[config.mk]
export PLATFORM = asap7
export DESIGN_NAME = exp_adder_pipe
export DESIGN_NICKNAME = d
export VERILOG_FILES = /design/src/rtl/fp_mul_pkg.sv /design/src/rtl/exp_pipe_reg.sv /design/src/rtl/exp_adder_pipe.sv
export SDC_FILE = /design/constraint.sdc
export NUM_CORES = 1
export LEC_CHECK = 0
export ABC_CLOCK_PERIOD_IN_PS = 400
export BUFFER_PORTS_ARGS = -buffer_cell BUFx4_ASAP7_75t_R
export CAP_MARGIN = 10
export CORE_ASPECT_RATIO = 1.4
export CORE_MARGIN = 0.75
export CORE_UTILIZATION = 45
export CORNER = TC
export CTS_CLUSTER_SIZE = 28
export DETAILED_ROUTE_END_ITERATION = 8
export PLACE_DENSITY = 0.77
export SYNTH_ARGS = -nofsm -noshare
export SYNTH_HDL_FRONTEND = slang
export SYNTH_HIERARCHICAL = 1
export SYNTH_MINIMUM_KEEP_SIZE = 0
export SYNTH_SLANG_ARGS = --single-unit
[constraint.sdc]
# times in ps, capacitances in fF
create_clock -name clk -period 400 [get_ports clk]
set_clock_uncertainty 10 [all_clocks]
set_input_delay 20 -clock clk [delete_from_list [all_inputs] [get_ports clk]]
set_output_delay 20 -clock clk [all_outputs]
set_load 2 [all_outputs]
[src/rtl/fp_mul_pkg.sv]
// Shared constants and types for the fused multiplier datapath.
// Exponent-path flags and the all-ones helper live here so every stage agrees on them.
package fp_mul_pkg;

    localparam int EXP_W_DEF = 8;
    localparam int BIAS_DEF  = 127;

    typedef struct packed {
        logic ovf;
        logic unf;
        logic zero_op;
        logic inf_op;
    } exp_flags_t;

    // Intended for widths below 32.
    function automatic int unsigned EXP_ALL_ONES(input int unsigned w);
        return (32'd1 << w) - 32'd1;
    endfunction

endpackage

[src/rtl/exp_pipe_reg.sv]
// Generic valid/ready register slice; accepts a new word whenever it is empty
// or its current word is being taken downstream in the same cycle.
module exp_pipe_reg #(
    parameter int W = 8
) (
    input  logic         clk,
    input  logic         rst,
    input  logic         i_up_valid,
    input  logic [W-1:0] i_up_data,
    output logic         o_up_ready,
    output logic         o_dn_valid,
    output logic [W-1:0] o_dn_data,
    input  logic         i_dn_ready
);

    logic         r_valid;
    logic [W-1:0] r_data;
    logic         w_load;

    assign o_up_ready = !r_valid || i_dn_ready;
    assign w_load     = i_up_valid && o_up_ready;
    assign o_dn_valid = r_valid;
    assign o_dn_data  = r_data;

    always_ff @(posedge clk) begin
        if (rst) begin
            r_valid <= 1'b0;
            r_data  <= '0;
        end else if (w_load) begin
            r_valid <= 1'b1;
            r_data  <= i_up_data;
        end else if (i_dn_ready) begin
            r_valid <= 1'b0;
        end
    end

endmodule

[src/rtl/exp_adder_pipe.sv]
// Two-stage biased exponent adder: S1 registers the raw sum and special-operand
// detection, S2 removes the bias and resolves range flags and the final exponent.
module exp_adder_pipe
    import fp_mul_pkg::*;
#(
    parameter int EXP_W    = EXP_W_DEF,
    parameter int BIAS     = BIAS_DEF,
    parameter int SATURATE = 1
) (
    input  logic             clk,
    input  logic             rst,
    input  logic             in_valid,
    output logic             in_ready,
    input  logic [EXP_W-1:0] a_exp,
    input  logic [EXP_W-1:0] b_exp,
    input  logic             norm_inc,
    output logic             out_valid,
    input  logic             out_ready,
    output logic [EXP_W-1:0] sum_exp,
    output logic             ovf,
    output logic             unf,
    output logic             zero_op,
    output logic             inf_op
);

    localparam int RAW_W = EXP_W + 2;
    localparam int S1_W  = RAW_W + 2;
    localparam int S2_W  = EXP_W + $bits(exp_flags_t);
    localparam logic [EXP_W-1:0] ALL1 = EXP_W'(EXP_ALL_ONES(EXP_W));

    logic [RAW_W-1:0]        w_raw_in;
    logic                    w_z_in, w_i_in;
    logic                    w_s1_valid, w_s1_ready;
    logic [S1_W-1:0]         w_s1_data;
    logic [RAW_W-1:0]        w_s1_raw;
    logic                    w_s1_z, w_s1_i;
    logic signed [RAW_W-1:0] w_r;
    logic [EXP_W-1:0]        w_sum;
    exp_flags_t              w_flags;
    exp_flags_t              w_out_flags;
    logic [S2_W-1:0]         w_s2_data;

    // Widened to EXP_W+2 so the sum and the later bias subtraction never lose bits.
    assign w_raw_in = RAW_W'(a_exp) + RAW_W'(b_exp) + RAW_W'(norm_inc);
    assign w_z_in   = (a_exp == '0) || (b_exp == '0);
    assign w_i_in   = (a_exp == ALL1) || (b_exp == ALL1);

    exp_pipe_reg #(.W(S1_W)) u_s1 (
        .clk        (clk),
        .rst        (rst),
        .i_up_valid (in_valid),
        .i_up_data  ({w_raw_in, w_z_in, w_i_in}),
        .o_up_ready (in_ready),
        .o_dn_valid (w_s1_valid),
        .o_dn_data  (w_s1_data),
        .i_dn_ready (w_s1_ready)
    );

    assign {w_s1_raw, w_s1_z, w_s1_i} = w_s1_data;
    assign w_r = $signed(w_s1_raw) - $signed(RAW_W'(BIAS));

    always_comb begin
        w_flags         = '0;
        w_flags.zero_op = w_s1_z;
        w_flags.inf_op  = w_s1_i;
        w_sum           = w_r[EXP_W-1:0];
        if (w_s1_i) begin
            w_sum = ALL1;
        end else if (w_s1_z) begin
            w_sum = '0;
        end else begin
            w_flags.ovf = (w_r >= $signed({2'b00, ALL1}));
            w_flags.unf = (w_r <= 0);
            if (SATURATE != 0) begin
                if (w_flags.ovf)      w_sum = ALL1;
                else if (w_flags.unf) w_sum = '0;
            end
        end
    end

    exp_pipe_reg #(.W(S2_W)) u_s2 (
        .clk        (clk),
        .rst        (rst),
        .i_up_valid (w_s1_valid),
        .i_up_data  ({w_sum, w_flags}),
        .o_up_ready (w_s1_ready),
        .o_dn_valid (out_valid),
        .o_dn_data  (w_s2_data),
        .i_dn_ready (out_ready)
    );

    assign {sum_exp, w_out_flags} = w_s2_data;
    assign ovf     = w_out_flags.ovf;
    assign unf     = w_out_flags.unf;
    assign zero_op = w_out_flags.zero_op;
    assign inf_op  = w_out_flags.inf_op;

endmodule

Word-level counts from Yosys, hierarchy flattened. Index checks and enable logic that the tools add are counted. W data, S select, Z words.

Add/subtract/negate cells: 3. Order comparisons: 2. Eq/ne operators: 2. Multiplexer cells: 10. Reduce and logical (&&, ||, !) cells: 12.

Operators with widths (count): $mux W8 (4); $eq A8 B8 Y1 const B (2); $logic_not A8 Y1 (2); $add A9 B1 Y10 (1); $ge A10 B9 Y1 const B (1); $le A10 B1 Y1 const B (1); $sub A10 B8 Y10 const B (1); $add A8 B8 Y9 (1); $logic_or A1 B1 Y1 (4); $mux W1 (4); $mux W2 (2); $reduce_bool A2 Y1 (2); $logic_and A1 B1 Y1 (2); $logic_not A1 Y1 (2).

Register bits after elaboration: 26.

Logic depth before layout (Yosys ltp). Gate-level depths: netlist of run 1.

Word-level depth: 6. Gate-level depth with buffers: 11.

By module. Netlist of run 1, hierarchy kept.

Modules (own cells, without submodules): exp_pipe_reg (times used 2, cells each 60, area each 7.669 µm²); exp_adder_pipe (times used 1, cells each 114, area each 12.524 µm²).

Worst setup path before layout of run 1. OpenSTA, ideal clock, no wires.

Kind: flip-flop to flip-flop. From: register u_s1.r_data[2], in the netlist u_s1/o_dn_data[2]. To: register u_s2.r_data[6], in the netlist u_s2/o_dn_data[6]. Setup time: 5.4 ps. Arrival time: 321.6 ps. Required time: 384.6 ps. Path slack: 63.1 ps. Stages on the path, launching flop included: 10. Path buffers: 0. Cells stage by stage: DFFHQNx1 -> INVx1 -> AND4x2 -> AO21x2 -> XOR2x1 -> AOI21x1 -> AO221x2 -> OA211x2 -> AO21x1 -> AND2x2.

Longest elaborated chain between the ends: 6. Elaborated cells on any way between the ends: 7. Classes of those cells: 1 x add/sub; 2 x order compare; 4 x mux.

RTL lines: from (decl) (RTL line exp_pipe_reg.sv:17) `logic [W-1:0] r_data;`; from (signal assigned) (RTL line exp_pipe_reg.sv:31) `r_data <= i_up_data;`; $sub A10 B8 Y10 (*) (RTL line exp_adder_pipe.sv:60) `assign w_r = $signed(w_s1_raw) - $signed(RAW_W'(BIAS));`; $le A10 B1 Y1 (RTL line exp_adder_pipe.sv:73) `w_flags.unf = (w_r <= 0);`; $mux W8 (RTL line exp_adder_pipe.sv:76) `else if (w_flags.unf) w_sum = '0;`; $mux W8 (*) (RTL line exp_adder_pipe.sv:75) `if (w_flags.ovf) w_sum = ALL1;`; $mux W8 (*) (RTL line exp_adder_pipe.sv:69) `end else if (w_s1_z) begin`; $mux W8 (*) (RTL line exp_adder_pipe.sv:67) `if (w_s1_i) begin`; named net w_sum[2] (RTL line exp_adder_pipe.sv:38) `logic [EXP_W-1:0] w_sum;`; to (signal assigned) (RTL line exp_pipe_reg.sv:31); to (decl) (RTL line exp_pipe_reg.sv:17).

Mark *: on every way through the listed nets, which the timed path passes. The rest lies on a longest branch. A chain may end at the register's enable or synchronous reset.

Worst setup path after layout of run 1. Same ends and word-level chain as after synthesis.

==> run summary, run 1 <==
=================================================================================
Highest net fanout along the worst path                                         7
Setup slack of the worst register-to-register path                          42 ps
I/O pins                                                                       35
Number of routed nets with antenna violations                                   0
Outcome                                                              finished clean
GRT Residual Overflow                                                           0
Post-synthesis cell type count                                                 34
PostCTS Resize Cnt                                                              0
M4 wire length                                                              25 um
Hold crit path type                                                  primary input to flip-flop
Clock insertion delay at the later pin of the skew report                   51 ps
Reg-to-reg critical path endpoint                                    u_s2/o_dn_data[6]
Number of storage elements in the synthesis netlist                            26
Top routing layer in use                                                       M5
Worst voltage drop across the vdd grid                                    1500 uV
Pin count of the biggest net entering global routing                           24
Syn-to-layout area delta                                                    18.2%
Setup TNS                                                                    0 ps
Hold Crit Start                                                               rst
Endpoint with the worst hold slack                                   u_s1/o_dn_valid
Hold-fix buffers, CTS                                                           5
Mean post-synth cell area                                               0.119 um2
CP Class                                                             flip-flop to flip-flop
Period utilisation layout                                                   89.6%
Endpoint kind of the worst setup timing path                            flip-flop
Fmax                                                                     2790 MHz
Post-Route Hold Slack                                                     2.05 ps
Global-route wire length before repair                                     717 um
Master cell of the clock root buffer                                 BUFx2_ASAP7_75t_R
Initial DRC count                                                              29
Share of cells above drive strength 1                                       43.2%
Vert. Die Dim                                                             10.8 um
Number of maximum-capacitance violations                                        0
Post-route M2 wirelength                                                   143 um
Die area                                                                 88.1 um2
Number of inserted diodes                                                       0
Cell leakage power                                                        26.3 nW
Slew at the pin closest to its max-slew limit                              186 ps
RSZ-0062 raised after global routing                                           no
Final net count                                                               289
Via-per-instance ratio                                                       5.78
Sequential area share after synthesis                                       27.2%
Post-synthesis cell area                                                 27.9 um2
Total of warnings raised by yosys                                              34
Number of clock buffers inserted by TritonCTS                                   3
DR DRC count                                                                    0
Initial Util                                                                45.7%
Ordered list of cells on the worst path                              INVx1 -> AND4x2 -> AO21x2 -> XOR2x1 -> AOI21x1 -> AO221x2 -> OA211x2 -> AO21x1 -> AND2x2
Power density normalized to cell area                                 6280 nW/um2
Number of detailed-route iterations in the first pass                           4
Final core utilization                                                      54.0%
Number of cell instances on the worst register-to-register path                 9
Required @ worst endpoint                                                  443 ps
Gate family responsible for the most delay along the worst path      compound AO/OA/AOI/OAI gates
Number of buffers inserted by port buffering                                   34
Filler cell count in the final layout                                         321
Commonest cells after routing, fill and taps aside                   45 x INVx1_ASAP7_75t_R, 34 x BUFx4_ASAP7_75t_R, 29 x NAND2x1_ASAP7_75t_R
Synth Instances                                                               234
Period minus WS final                                                      358 ps
Final count of hold timing violations                                           0
Total track usage                                                           6.08%
FP Rows                                                                        34
CTS max path bufs                                                               2
Core Area                                                                61.0 um2
Startpoint type of the worst setup path                                 flip-flop
Worst Setup SP                                                       u_s1/o_dn_data[2]
Post-CTS setup-driven buffer insertion count                                    0
Tightest slew margin relative to the limit                                  42.0%
Final Slew Violations                                                           0
Hpwl dp                                                                    335 um
Sinks on the clock net                                                         26
Average wire length per cell after detail routing                         1.21 um
Die extent in x                                                           8.15 um
Number of buffer and inverter stages on the critical path                       1
CP max stage delay                                                          63 ps
Slowest cell on crit path                                            DFFHQNx1_ASAP7_75t_R
Number of setup violations in the final report                                  0
Clock slew seen by the registers of the worst setup and hold paths          43 ps
RePlAce Congestion                                                          0.539
Post-DP Area                                                             32.2 um2
Crit Reg-Reg Startpoint                                              u_s1/o_dn_data[2]
Hold Path Depth                                                                 4
H-tree lvl count                                                                1
Post-route cell area                                                     32.9 um2
Net count after synthesis                                                     258
Total wire length after detailed routing                                   401 um
Total number of vias                                                         1920
Crit path arrival time                                                     401 ps
Tot Pwr                                                                0.000207 W
Vias in the first global route                                               1866
Most common library cell in the layout ignoring fill and taps        INVx1_ASAP7_75t_R
Routed length on M3                                                        221 um
TritonCTS clock tree                                                         done
=================================================================================
==> kinds of logic (layout without fill, tap and decap cells) <==
kind of cell	Yosys count	count (layout)	synth area share, %
DFF	26	26	27.2
buffers and inverters	58	88	11.0
AOI/OAI and AO/OA	54	54	23.4
xor gates and xnor gates	18	18	10.5
and+or+nand+nor	68	68	22.8
adders and majority gates	9	9	5.02
other	1	1	0.157
==> state kept, by name (all words and copies together), names as in the netlist <==
register         cells
u_s1/o_dn_data      12
u_s2/o_dn_data      12
u_s1/o_dn_valid      1
u_s2/o_dn_valid      1
==> worst min-delay path, delay by kind of cell <==
family          cells  cell delay (ps)
buf+inv             3               56
compound gates      1                8
==> stage by stage <==
step	worst slack, ps	instances
floorplan	63.1	234
global placement	34.4	323
detailed placement	30.7	323
CTS	40.4	332
global route	33.4	332
finish	41.7	332
==> area by class of cell <==
| cell class | instances | area [um2] | share of cell area (%) |
|---|---|---|---|
| inverters | 45 | 1.97 | 5.98 |
| tie cells | 1 | 0.0437 | 0.133 |
| clock buffers | 4 | 0.335 | 1.02 |
| flip-flops and latches | 26 | 7.58 | 23.0 |
| repair buffers | 39 | 3.83 | 11.6 |
| well taps | 68 | 1.98 | 6.02 |
| multi-input cells | 149 | 17.2 | 52.2 |
==> routing by layer <==
| layer | vias to the layer above | global-route usage, % |
|---|---|---|
| M3 | 62 | 14.5 |
| M4 | 15 | 1.78 |
| M1 | 837 | - |
| M2 | 1006 | 10.9 |
| M5 | 0 | 2.05 |
| M7 | - | 0 |
| M6 | 0 | 0 |
==> cell usage after synthesis, drive strengths merged <==
cell	number	area share, %
OAI21	4	1.7
AND5	1	0.42
MAJ	6	2.8
AND3	8	2.5
OR2	5	1.6
OR5	4	1.7
NAND2	29	9.1
AO21	6	1.9
BUF	13	3.9
AOI211	1	0.63
DFFHQN	26	27
FA	3	2.2
OR3	2	0.63
XOR2	5	2.9
TIELO	1	0.16
AND2	6	1.9
NOR2	2	0.63
AOI221	1	0.73
OR4	3	1.1
OAI22	2	1.0
OA21	5	1.8
AO221	3	1.7
AND4	7	2.7
INV	45	7.1
AO211	1	0.84
OA211	26	11
AOI21	5	2.1
XNOR2	13	7.5
NAND3	1	0.58
==> how the worst max path moves through the flow <==
stage                              end  depth (start not counted)
finish               u_s2/o_dn_data[6]                          9
global route         u_s2/o_dn_data[6]                          9
CTS                  u_s2/o_dn_data[6]                          9
detailed placement  u_s1/o_dn_data[10]                         12
global placement    u_s1/o_dn_data[10]                         12
floorplan            u_s2/o_dn_data[6]                          9
==> where the power goes <==
group	switching [W]	total, W	internal, W
Combinational	0.0000371	0.0000830	0.0000458
Sequential	0.00000430	0.0000888	0.0000845
Clock	0.0000227	0.0000351	0.0000123
Note: power is estimated with default switching activity, not from simulation.
==> run 2, diff against run 1 <==
ABC_AREA = 1   (was not set)
ABC_CLOCK_PERIOD_IN_PS = 370   (was 400)
CTS_BUF_LIST = BUFx4_ASAP7_75t_R   (was not set)
clock period = 370 ps   (was 400 ps; I/O delays follow)
==> run 2 against run 1 <==
  * Combinational power up 39%
  * Synthesized area up 15%
  * Non-clock buffer count up 1
  * Routed wire length down 2.7%
  * Register-to-register slack worse by 2 ps
  * Die area up 13%
  * Hold slack worse by 0.34 ps
  * Sequential power up 8.1%
==> run summary, run 2 <==
=================================================================================
Outcome                                                              finished clean
Average wire length per cell after detail routing                         1.06 um   -12%
Biggest area consumer among synthesized cells                        DFFHQNx1_ASAP7_75t_R
Die area                                                                 99.3 um2   +13%
Syn-to-layout area delta                                                    16.4%
M2 layer usage reported by global route                                     10.6%   -0.27 points
Clock slew seen by the registers of the worst setup and hold paths          25 ps   -18 ps
RePlAce Congestion                                                          0.562   +4.2%
Final net count                                                               323   +12%
CP Class                                                             flip-flop to flip-flop
Endpoint kind of the worst setup timing path                            flip-flop
Filler cell count in the final layout                                         382   +19%
Clock insertion delay at the later pin of the skew report                   54 ps   +3 ps
Number of clock buffers inserted by TritonCTS                                   3   unchanged
PostCTS Resize Cnt                                                              0   unchanged
FP Rows                                                                        36   +5.9%
GRT Residual Overflow                                                           0   unchanged
Final count of hold timing violations                                           0   unchanged
Hold crit path type                                                  primary input to flip-flop
CTS max path bufs                                                               2   unchanged
I/O pins                                                                       35   unchanged
Async set-reset flop share out of synthesis                                    0%   unchanged
Number of buffers inserted by port buffering                                   34   unchanged
Top post-synthesis cells by area                                     DFFHQNx1_ASAP7_75t_R 24%, OAI21x1_ASAP7_75t_R 13%, NOR2x2_ASAP7_75t_R 8.6%
Power density normalized to cell area                                 6670 nW/um2   +6.1%
Post-route cell area                                                     37.4 um2   +14%
Total wire length after detailed routing                                   390 um   -2.7%
Mean post-synth cell area                                               0.122 um2   +2.6%
Post-synthesis cell type count                                                 30   -12%
Crit path arrival time                                                     371 ps   -30 ps
H-tree lvl count                                                                1   unchanged
Fmax                                                                     3030 MHz   +8.5%
Highest net fanout along the worst path                                         9   +2
Sinks on the clock net                                                         26   unchanged
Required @ worst endpoint                                                  411 ps   -32 ps
Leading post-synthesis cells by instance count                       45 x INVx1_ASAP7_75t_R, 36 x OAI21x1_ASAP7_75t_R, 26 x DFFHQNx1_ASAP7_75t_R
Slew at the pin closest to its max-slew limit                              155 ps   -31.1 ps
Period minus WS final                                                      330 ps   -27.9 ps
Share of cells above drive strength 1                                       40.7%   -2.4 points
M3 global-route usage                                                       12.0%   -2.5 points
Number of inserted diodes                                                       0   unchanged
Die extent in x                                                           8.64 um   +6.0%
Total number of vias                                                         1907   -0.68%
Busiest layer in global routing                                                M3
DR DRC count                                                                    0   unchanged
Multi-input logic area                                                   21.4 um2   +25%
Synth Instances                                                               263   +12%
Master cell of the clock root buffer                                 BUFx4_ASAP7_75t_R
Minimum setup slack after placement                                       41.0 ps   +10.3 ps
Period utilisation layout                                                   89.3%   -0.29 points
Final Slew Violations                                                           0   unchanged
Initial Util                                                                46.4%   +0.69 points
Global-route wire length before repair                                     739 um   +3.1%
Total of warnings raised by yosys                                              34   unchanged
Worst voltage drop across the vdd grid                                    1610 uV   +7.0%
Crit path setup slack, layout                                             39.6 ps   -2.05 ps
Vert. Die Dim                                                             11.5 um   +6.4%
RSZ-0062 raised after global routing                                           no
Hpwl dp                                                                    343 um   +2.4%
Number of maximum-capacitance violations                                        0   unchanged
Pin count of the biggest net entering global routing                           26   +8.3%
Initial DRC count                                                               9   -69%
Most common library cell in the layout ignoring fill and taps        INVx1_ASAP7_75t_R
Net count after synthesis                                                     287   +11%
Area used by sequential logic in the layout                              7.58 um2   unchanged
Dominant register cell in the synthesized netlist                    DFFHQNx1_ASAP7_75t_R
Post-DP Area                                                             36.9 um2   +14%
Core Area                                                                69.3 um2   +14%
Number of setup violations in the final report                                  0   unchanged
Number of detailed-route iterations in the first pass                           2   -2
Commonest cells after routing, fill and taps aside                   45 x INVx1_ASAP7_75t_R, 37 x BUFx4_ASAP7_75t_R, 36 x OAI21x1_ASAP7_75t_R
Post-synthesis cell area                                                 32.1 um2   +15%
TritonCTS clock tree                                                         done
Vias in the first global route                                               1960   +5.0%
Cell leakage power                                                        29.7 nW   +13%
Startpoint type of the worst setup path                                 flip-flop
Via-per-instance ratio                                                       5.17   -11%
Number of routed nets with antenna violations                                   0   unchanged
Setup TNS                                                                    0 ps   unchanged
Total track usage                                                           5.36%   -0.73 points
Number of storage elements in the synthesis netlist                            26   unchanged
Tightest slew margin relative to the limit                                  51.7%   +9.7 points
Fraction of synthesized cell area taken by the top area cell type           23.6%   -3.6 points
Library cell with the highest instance count after synthesis         INVx1_ASAP7_75t_R
Sequential area share after synthesis                                       23.6%   -3.6 points
Global routing usage on M4                                                  1.22%   -0.56 points
=================================================================================
## run 2: changes by cell type after synthesis, moves of 10 or more
| cell | previous run | this run |
|---|---|---|
| AND2x4_ASAP7_75t_R | 0 | 15 |
| OA211x2_ASAP7_75t_R | 26 | 0 |
| NAND2x1_ASAP7_75t_R | 29 | 11 |
| NOR2x1_ASAP7_75t_R | 2 | 22 |
| OAI21x1_ASAP7_75t_R | 4 | 36 |
| NOR2x2_ASAP7_75t_R | 0 | 19 |
| AND2x2_ASAP7_75t_R | 6 | 16 |
## run 2: final cells by class
cell class,count,area share (%)
multi-input combinational,181,57.2
tie,1,0.117
sequential,26,20.3
clock buffer,3,0.819
tap,72,5.61
inverter,46,5.42
timing repair buffer,40,10.6
## run 2: metrics by stage
stage,power (W),util [%],std cells,hold WS (ps)
2_1_floorplan,0.000197,-,263,3.21
4_1_cts,0.000252,54.0,369,0.658
6_report,0.000249,54.0,369,1.71
5_1_grt,0.000260,54.0,369,1.14
3_3_place_gp,0.000214,53.2,363,29.9
3_5_place_dp,0.000215,53.2,363,30.1
## run 2: timing repair
item / 4_1_cts / 5_1_grt
setup buffers: 0 / 0
hold endpoints to repair: 2 / 0
hold buffers: 3 / 0
## run 2: final timing paths
check / endpoint / cells after the start / from / slack [ps]
worst min register to register: u_s1/o_dn_data[11] / 2 / u_s1/o_dn_data[11] / 59
worst max-delay path: u_s2/o_dn_data[8] / 11 / u_s1/o_dn_data[2] / 40
worst min-delay path: u_s1/o_dn_valid / 4 / rst / 2
worst max register to register: u_s2/o_dn_data[8] / 11 / u_s1/o_dn_data[2] / 40
## run 2: kinds of logic after synthesis
family                     after synthesis  share of synthesized area (%)
xor gates and xnor gates                14                           6.99
AOI/OAI and AO/OA                       60                           21.6
and+or+nand+nor                        104                           36.1
DFF                                     26                           23.6
adders and majority gates                3                           1.91
buffers and inverters                   55                           9.71
other                                    1                          0.136
## run 2: worst max-delay path, cell delays in order (launching register included)
cell and delay, ps:
DFFHQNx1_ASAP7_75t_R 58, INVx1_ASAP7_75t_R 35, NAND2x2_ASAP7_75t_R 19, NOR2x2_ASAP7_75t_R 19
AND2x4_ASAP7_75t_R 25, AOI21x1_ASAP7_75t_R 16, AOI21x1_ASAP7_75t_R 51, NOR2x1_ASAP7_75t_R 25
AOI21x1_ASAP7_75t_R 18, OAI21x1_ASAP7_75t_R 13, OAI21x1_ASAP7_75t_R 24, NOR2x2_ASAP7_75t_R 13
## run 2: metal layers
layer / share of wire [%] / wire length [um]
M2: 37 / 144
M3: 55 / 215
M4: 4.9 / 19
M7: 0 / 0
M6: 0 / 0
M5: 2.8 / 11
## run 2: report_power, final
part           internal, W  total (W)  switching (W)
sequential       0.0000917  0.0000960     0.00000429
combinational    0.0000545   0.000115      0.0000606
clock            0.0000149  0.0000382      0.0000233
total             0.000161   0.000249      0.0000883
==> run 3, diff against run 2 <==
CORE_UTILIZATION = 58   (was 45)
CTS_BUF_LIST = not set   (was BUFx4_ASAP7_75t_R)
PLACE_DENSITY = 0.92   (was 0.77)
==> run 3 against run 2 <==
  * Non-clock buffer count fell by 2
  * Clock power shrank 15%
  * Total power down 2.5%
  * Sequential share of layout area grew 0.27 points
  * Combinational power is essentially flat
  * Via count is 2.4% higher
  * Die area decreased by 19%
  * Core utilization is 14 points higher
  * Hold slack got worse by 0.57 ps
  * Critical path type unchanged
  * Largest power group unchanged
  * Highest routed layer unchanged
==> run summary, run 3 (synthesis results as in run 2) <==
=================================================================================
Initial Util                                                                59.4%   +13 points
Average wire length per cell after detail routing                         1.11 um   +5.4%
Routed length on M3                                                        229 um   +6.5%
Sinks on the clock net                                                         26   unchanged
Worst Setup SP                                                       u_s1/o_dn_data[2]
Number of cell instances on the worst register-to-register path                 9   -2
CTS max path bufs                                                               2   unchanged
GRT Residual Overflow                                                           0   unchanged
Hold crit path type                                                  primary input to flip-flop
Vert. Die Dim                                                             10.3 um   -10%
Outcome                                                              finished clean
Number of maximum-capacitance violations                                        0   unchanged
Tightest slew margin relative to the limit                                  26.9%   -25 points
CP Class                                                             flip-flop to flip-flop
CP max stage delay                                                          64 ps   +6 ps
I/O pins                                                                       35   unchanged
Ordered list of cells on the worst path                              INVx1 -> NAND2x2 -> NOR2x2 -> NAND3x1 -> XOR2x2 -> OAI21x1 -> AND4x2 -> OAI21x1 -> NOR2x2
Master cell of the clock root buffer                                 BUFx2_ASAP7_75t_R
Period minus WS final                                                      341 ps   +10.5 ps
Total wire length after detailed routing                                   400 um   +2.6%
H-tree lvl count                                                                1   unchanged
Total number of vias                                                         1953   +2.4%
Setup TNS                                                                    0 ps   unchanged
Worst voltage drop across the vdd grid                                    1480 uV   -8.1%
Global-route wire length before repair                                     749 um   +1.4%
Crit path arrival time                                                     372 ps   about the same
Die area                                                                 80.3 um2   -19%
Initial DRC count                                                              23   +14
Reg-to-reg critical path endpoint                                    u_s2/o_dn_data[3]
Final count of hold timing violations                                           0   unchanged
Most common library cell in the layout ignoring fill and taps        INVx1_ASAP7_75t_R
Endpoint kind of the worst setup timing path                            flip-flop
Number of clock buffers inserted by TritonCTS                                   3   unchanged
Pin count of the biggest net entering global routing                           26   unchanged
Placed Cells                                                                  353   -2.8%
Final Slew Violations                                                           0   unchanged
Slowest cell on crit path                                            DFFHQNx1_ASAP7_75t_R
TritonCTS clock tree                                                         done
Number of setup violations in the final report                                  0   unchanged
M4 wire length                                                              21 um   +11%
Clock insertion delay at the later pin of the skew report                   50 ps   -3 ps
Number of routed nets with antenna violations                                   0   unchanged
Gate family responsible for the most delay along the worst path      simple AND/OR/NAND/NOR gates
RSZ-0062 raised after global routing                                           no
Vias in the first global route                                               1993   +1.7%
FP Rows                                                                        32   -11%
Setup slack of the worst register-to-register path                          29 ps   -10 ps
Number of inserted diodes                                                       0   unchanged
Post-route M2 wirelength                                                   136 um   -5.6%
Hpwl dp                                                                    352 um   +2.8%
Number of detailed-route iterations in the first pass                           4   +2
Commonest cells after routing, fill and taps aside                   45 x INVx1_ASAP7_75t_R, 36 x OAI21x1_ASAP7_75t_R, 34 x BUFx4_ASAP7_75t_R
Number of buffers inserted by port buffering                                   34   unchanged
Total track usage                                                           6.93%   +1.6 points
Die extent in x                                                           7.79 um   -9.8%
Final net count                                                               321   -0.62%
Hold Crit Start                                                               rst
Number of buffer and inverter stages on the critical path                       1   unchanged
Power density normalized to cell area                                 6590 nW/um2   -1.2%
DR DRC count                                                                    0   unchanged
Share of cells above drive strength 1                                       40.3%   -0.40 points
Endpoint with the worst hold slack                                   u_s1/o_dn_valid
Core Area                                                                54.1 um2   -22%
Cell leakage power                                                        29.4 nW   -1.2%
Layout Cells excl Fill                                                        359   -2.7%
Syn-to-layout area delta                                                    14.8%
Fmax                                                                     2930 MHz   -3.1%
Crit Reg-Reg Startpoint                                              u_s1/o_dn_data[2]
RePlAce Congestion                                                          0.551   -1.8%
Required @ worst endpoint                                                  401 ps   -10 ps
Clock slew seen by the registers of the worst setup and hold paths          42 ps   +16 ps
Hold Path Depth                                                                 4   unchanged
Slew at the pin closest to its max-slew limit                              234 ps   +79.1 ps
Highest net fanout along the worst path                                         9   unchanged
Via-per-instance ratio                                                       5.44   +5.3%
Startpoint type of the worst setup path                                 flip-flop
Period utilisation layout                                                   92.1%   +2.8 points
Post-CTS setup-driven buffer insertion count                                    0   unchanged
=================================================================================
run 3: cell types whose count changed in the layout (fill, tap and decap cells not counted):
| cell | change |
|---|---|
| BUFx2_ASAP7_75t_R | +3 |
| BUFx3_ASAP7_75t_R | -2 |
| BUFx4_ASAP7_75t_R | -3 |
run 3: cell type report:
| cell class | count | area [um2] |
|---|---|---|
| clock buffers | 3 | 0.219 |
| fillers | 271 | 17.2 |
| inverters | 46 | 2.03 |
| multi-input cells | 181 | 21.4 |
| flip-flops and latches | 26 | 7.58 |
| well taps | 64 | 1.87 |
| tie cells | 1 | 0.0437 |
| repair buffers | 38 | 3.78 |
run 3: metal layers:
| layer | share of wire [%] | global-route usage [%] | vias up |
|---|---|---|---|
| M3 | 57 | 16.0 | 59 |
| M4 | 5.3 | 1.50 | 16 |
| M1 | - | - | 877 |
| M2 | 34 | 13.1 | 1001 |
| M7 | 0 | 0 | - |
| M6 | 0 | 0 | 0 |
| M5 | 3.0 | 2.53 | 0 |
run 3: worst max-delay path by stage:
| stage | slack, ps | cells after the start | endpoint |
|---|---|---|---|
| after CTS | 30 | 9 | u_s2/o_dn_data[3] |
| after floorplan | 48 | 9 | u_s2/o_dn_data[3] |
| after global routing | 14 | 11 | u_s2/o_dn_data[7] |
| final | 29 | 9 | u_s2/o_dn_data[3] |
| after global placement | 36 | 9 | u_s2/o_dn_data[3] |
| after detailed placement | 30 | 9 | u_s2/o_dn_data[3] |
run 3: worst reg2reg max path, stage by stage (launching register included):
cell and delay (ps):
DFFHQNx1_ASAP7_75t_R 64, INVx1_ASAP7_75t_R 30, NAND2x2_ASAP7_75t_R 24, NOR2x2_ASAP7_75t_R 20, NAND3x1_ASAP7_75t_R 21, XOR2x2_ASAP7_75t_R 34
OAI21x1_ASAP7_75t_R 46, AND4x2_ASAP7_75t_R 52, OAI21x1_ASAP7_75t_R 14, NOR2x2_ASAP7_75t_R 14
run 3: through the flow:
stage                     power [W]  util, %  worst slack (ps)  hold WS (ps)  instance area (um2)
after detailed placement   0.000215     67.4              30.3          30.3                 36.5
after CTS                  0.000244     68.2              30.1         0.330                 36.9
after floorplan            0.000197        -              48.4          3.21                 32.1
final                      0.000243     68.2              29.2          1.13                 36.9
after global routing       0.000252     68.2              13.8         0.439                 36.9
after global placement     0.000213     67.4              36.3          29.8                 36.5
run 3: where the power goes:
group,internal (W),leakage (nW),switching (W)
Sequential,0.0000914,5.88,0.00000432
Combinational,0.0000541,23.3,0.0000610
Clock,0.00000853,0.205,0.0000238
run 3: repair_timing:
item | 4_1_cts | 5_1_grt
hold endpoints to repair | 2 | 0
hold buffers | 3 | 0
gates resized for setup | 0 | 0
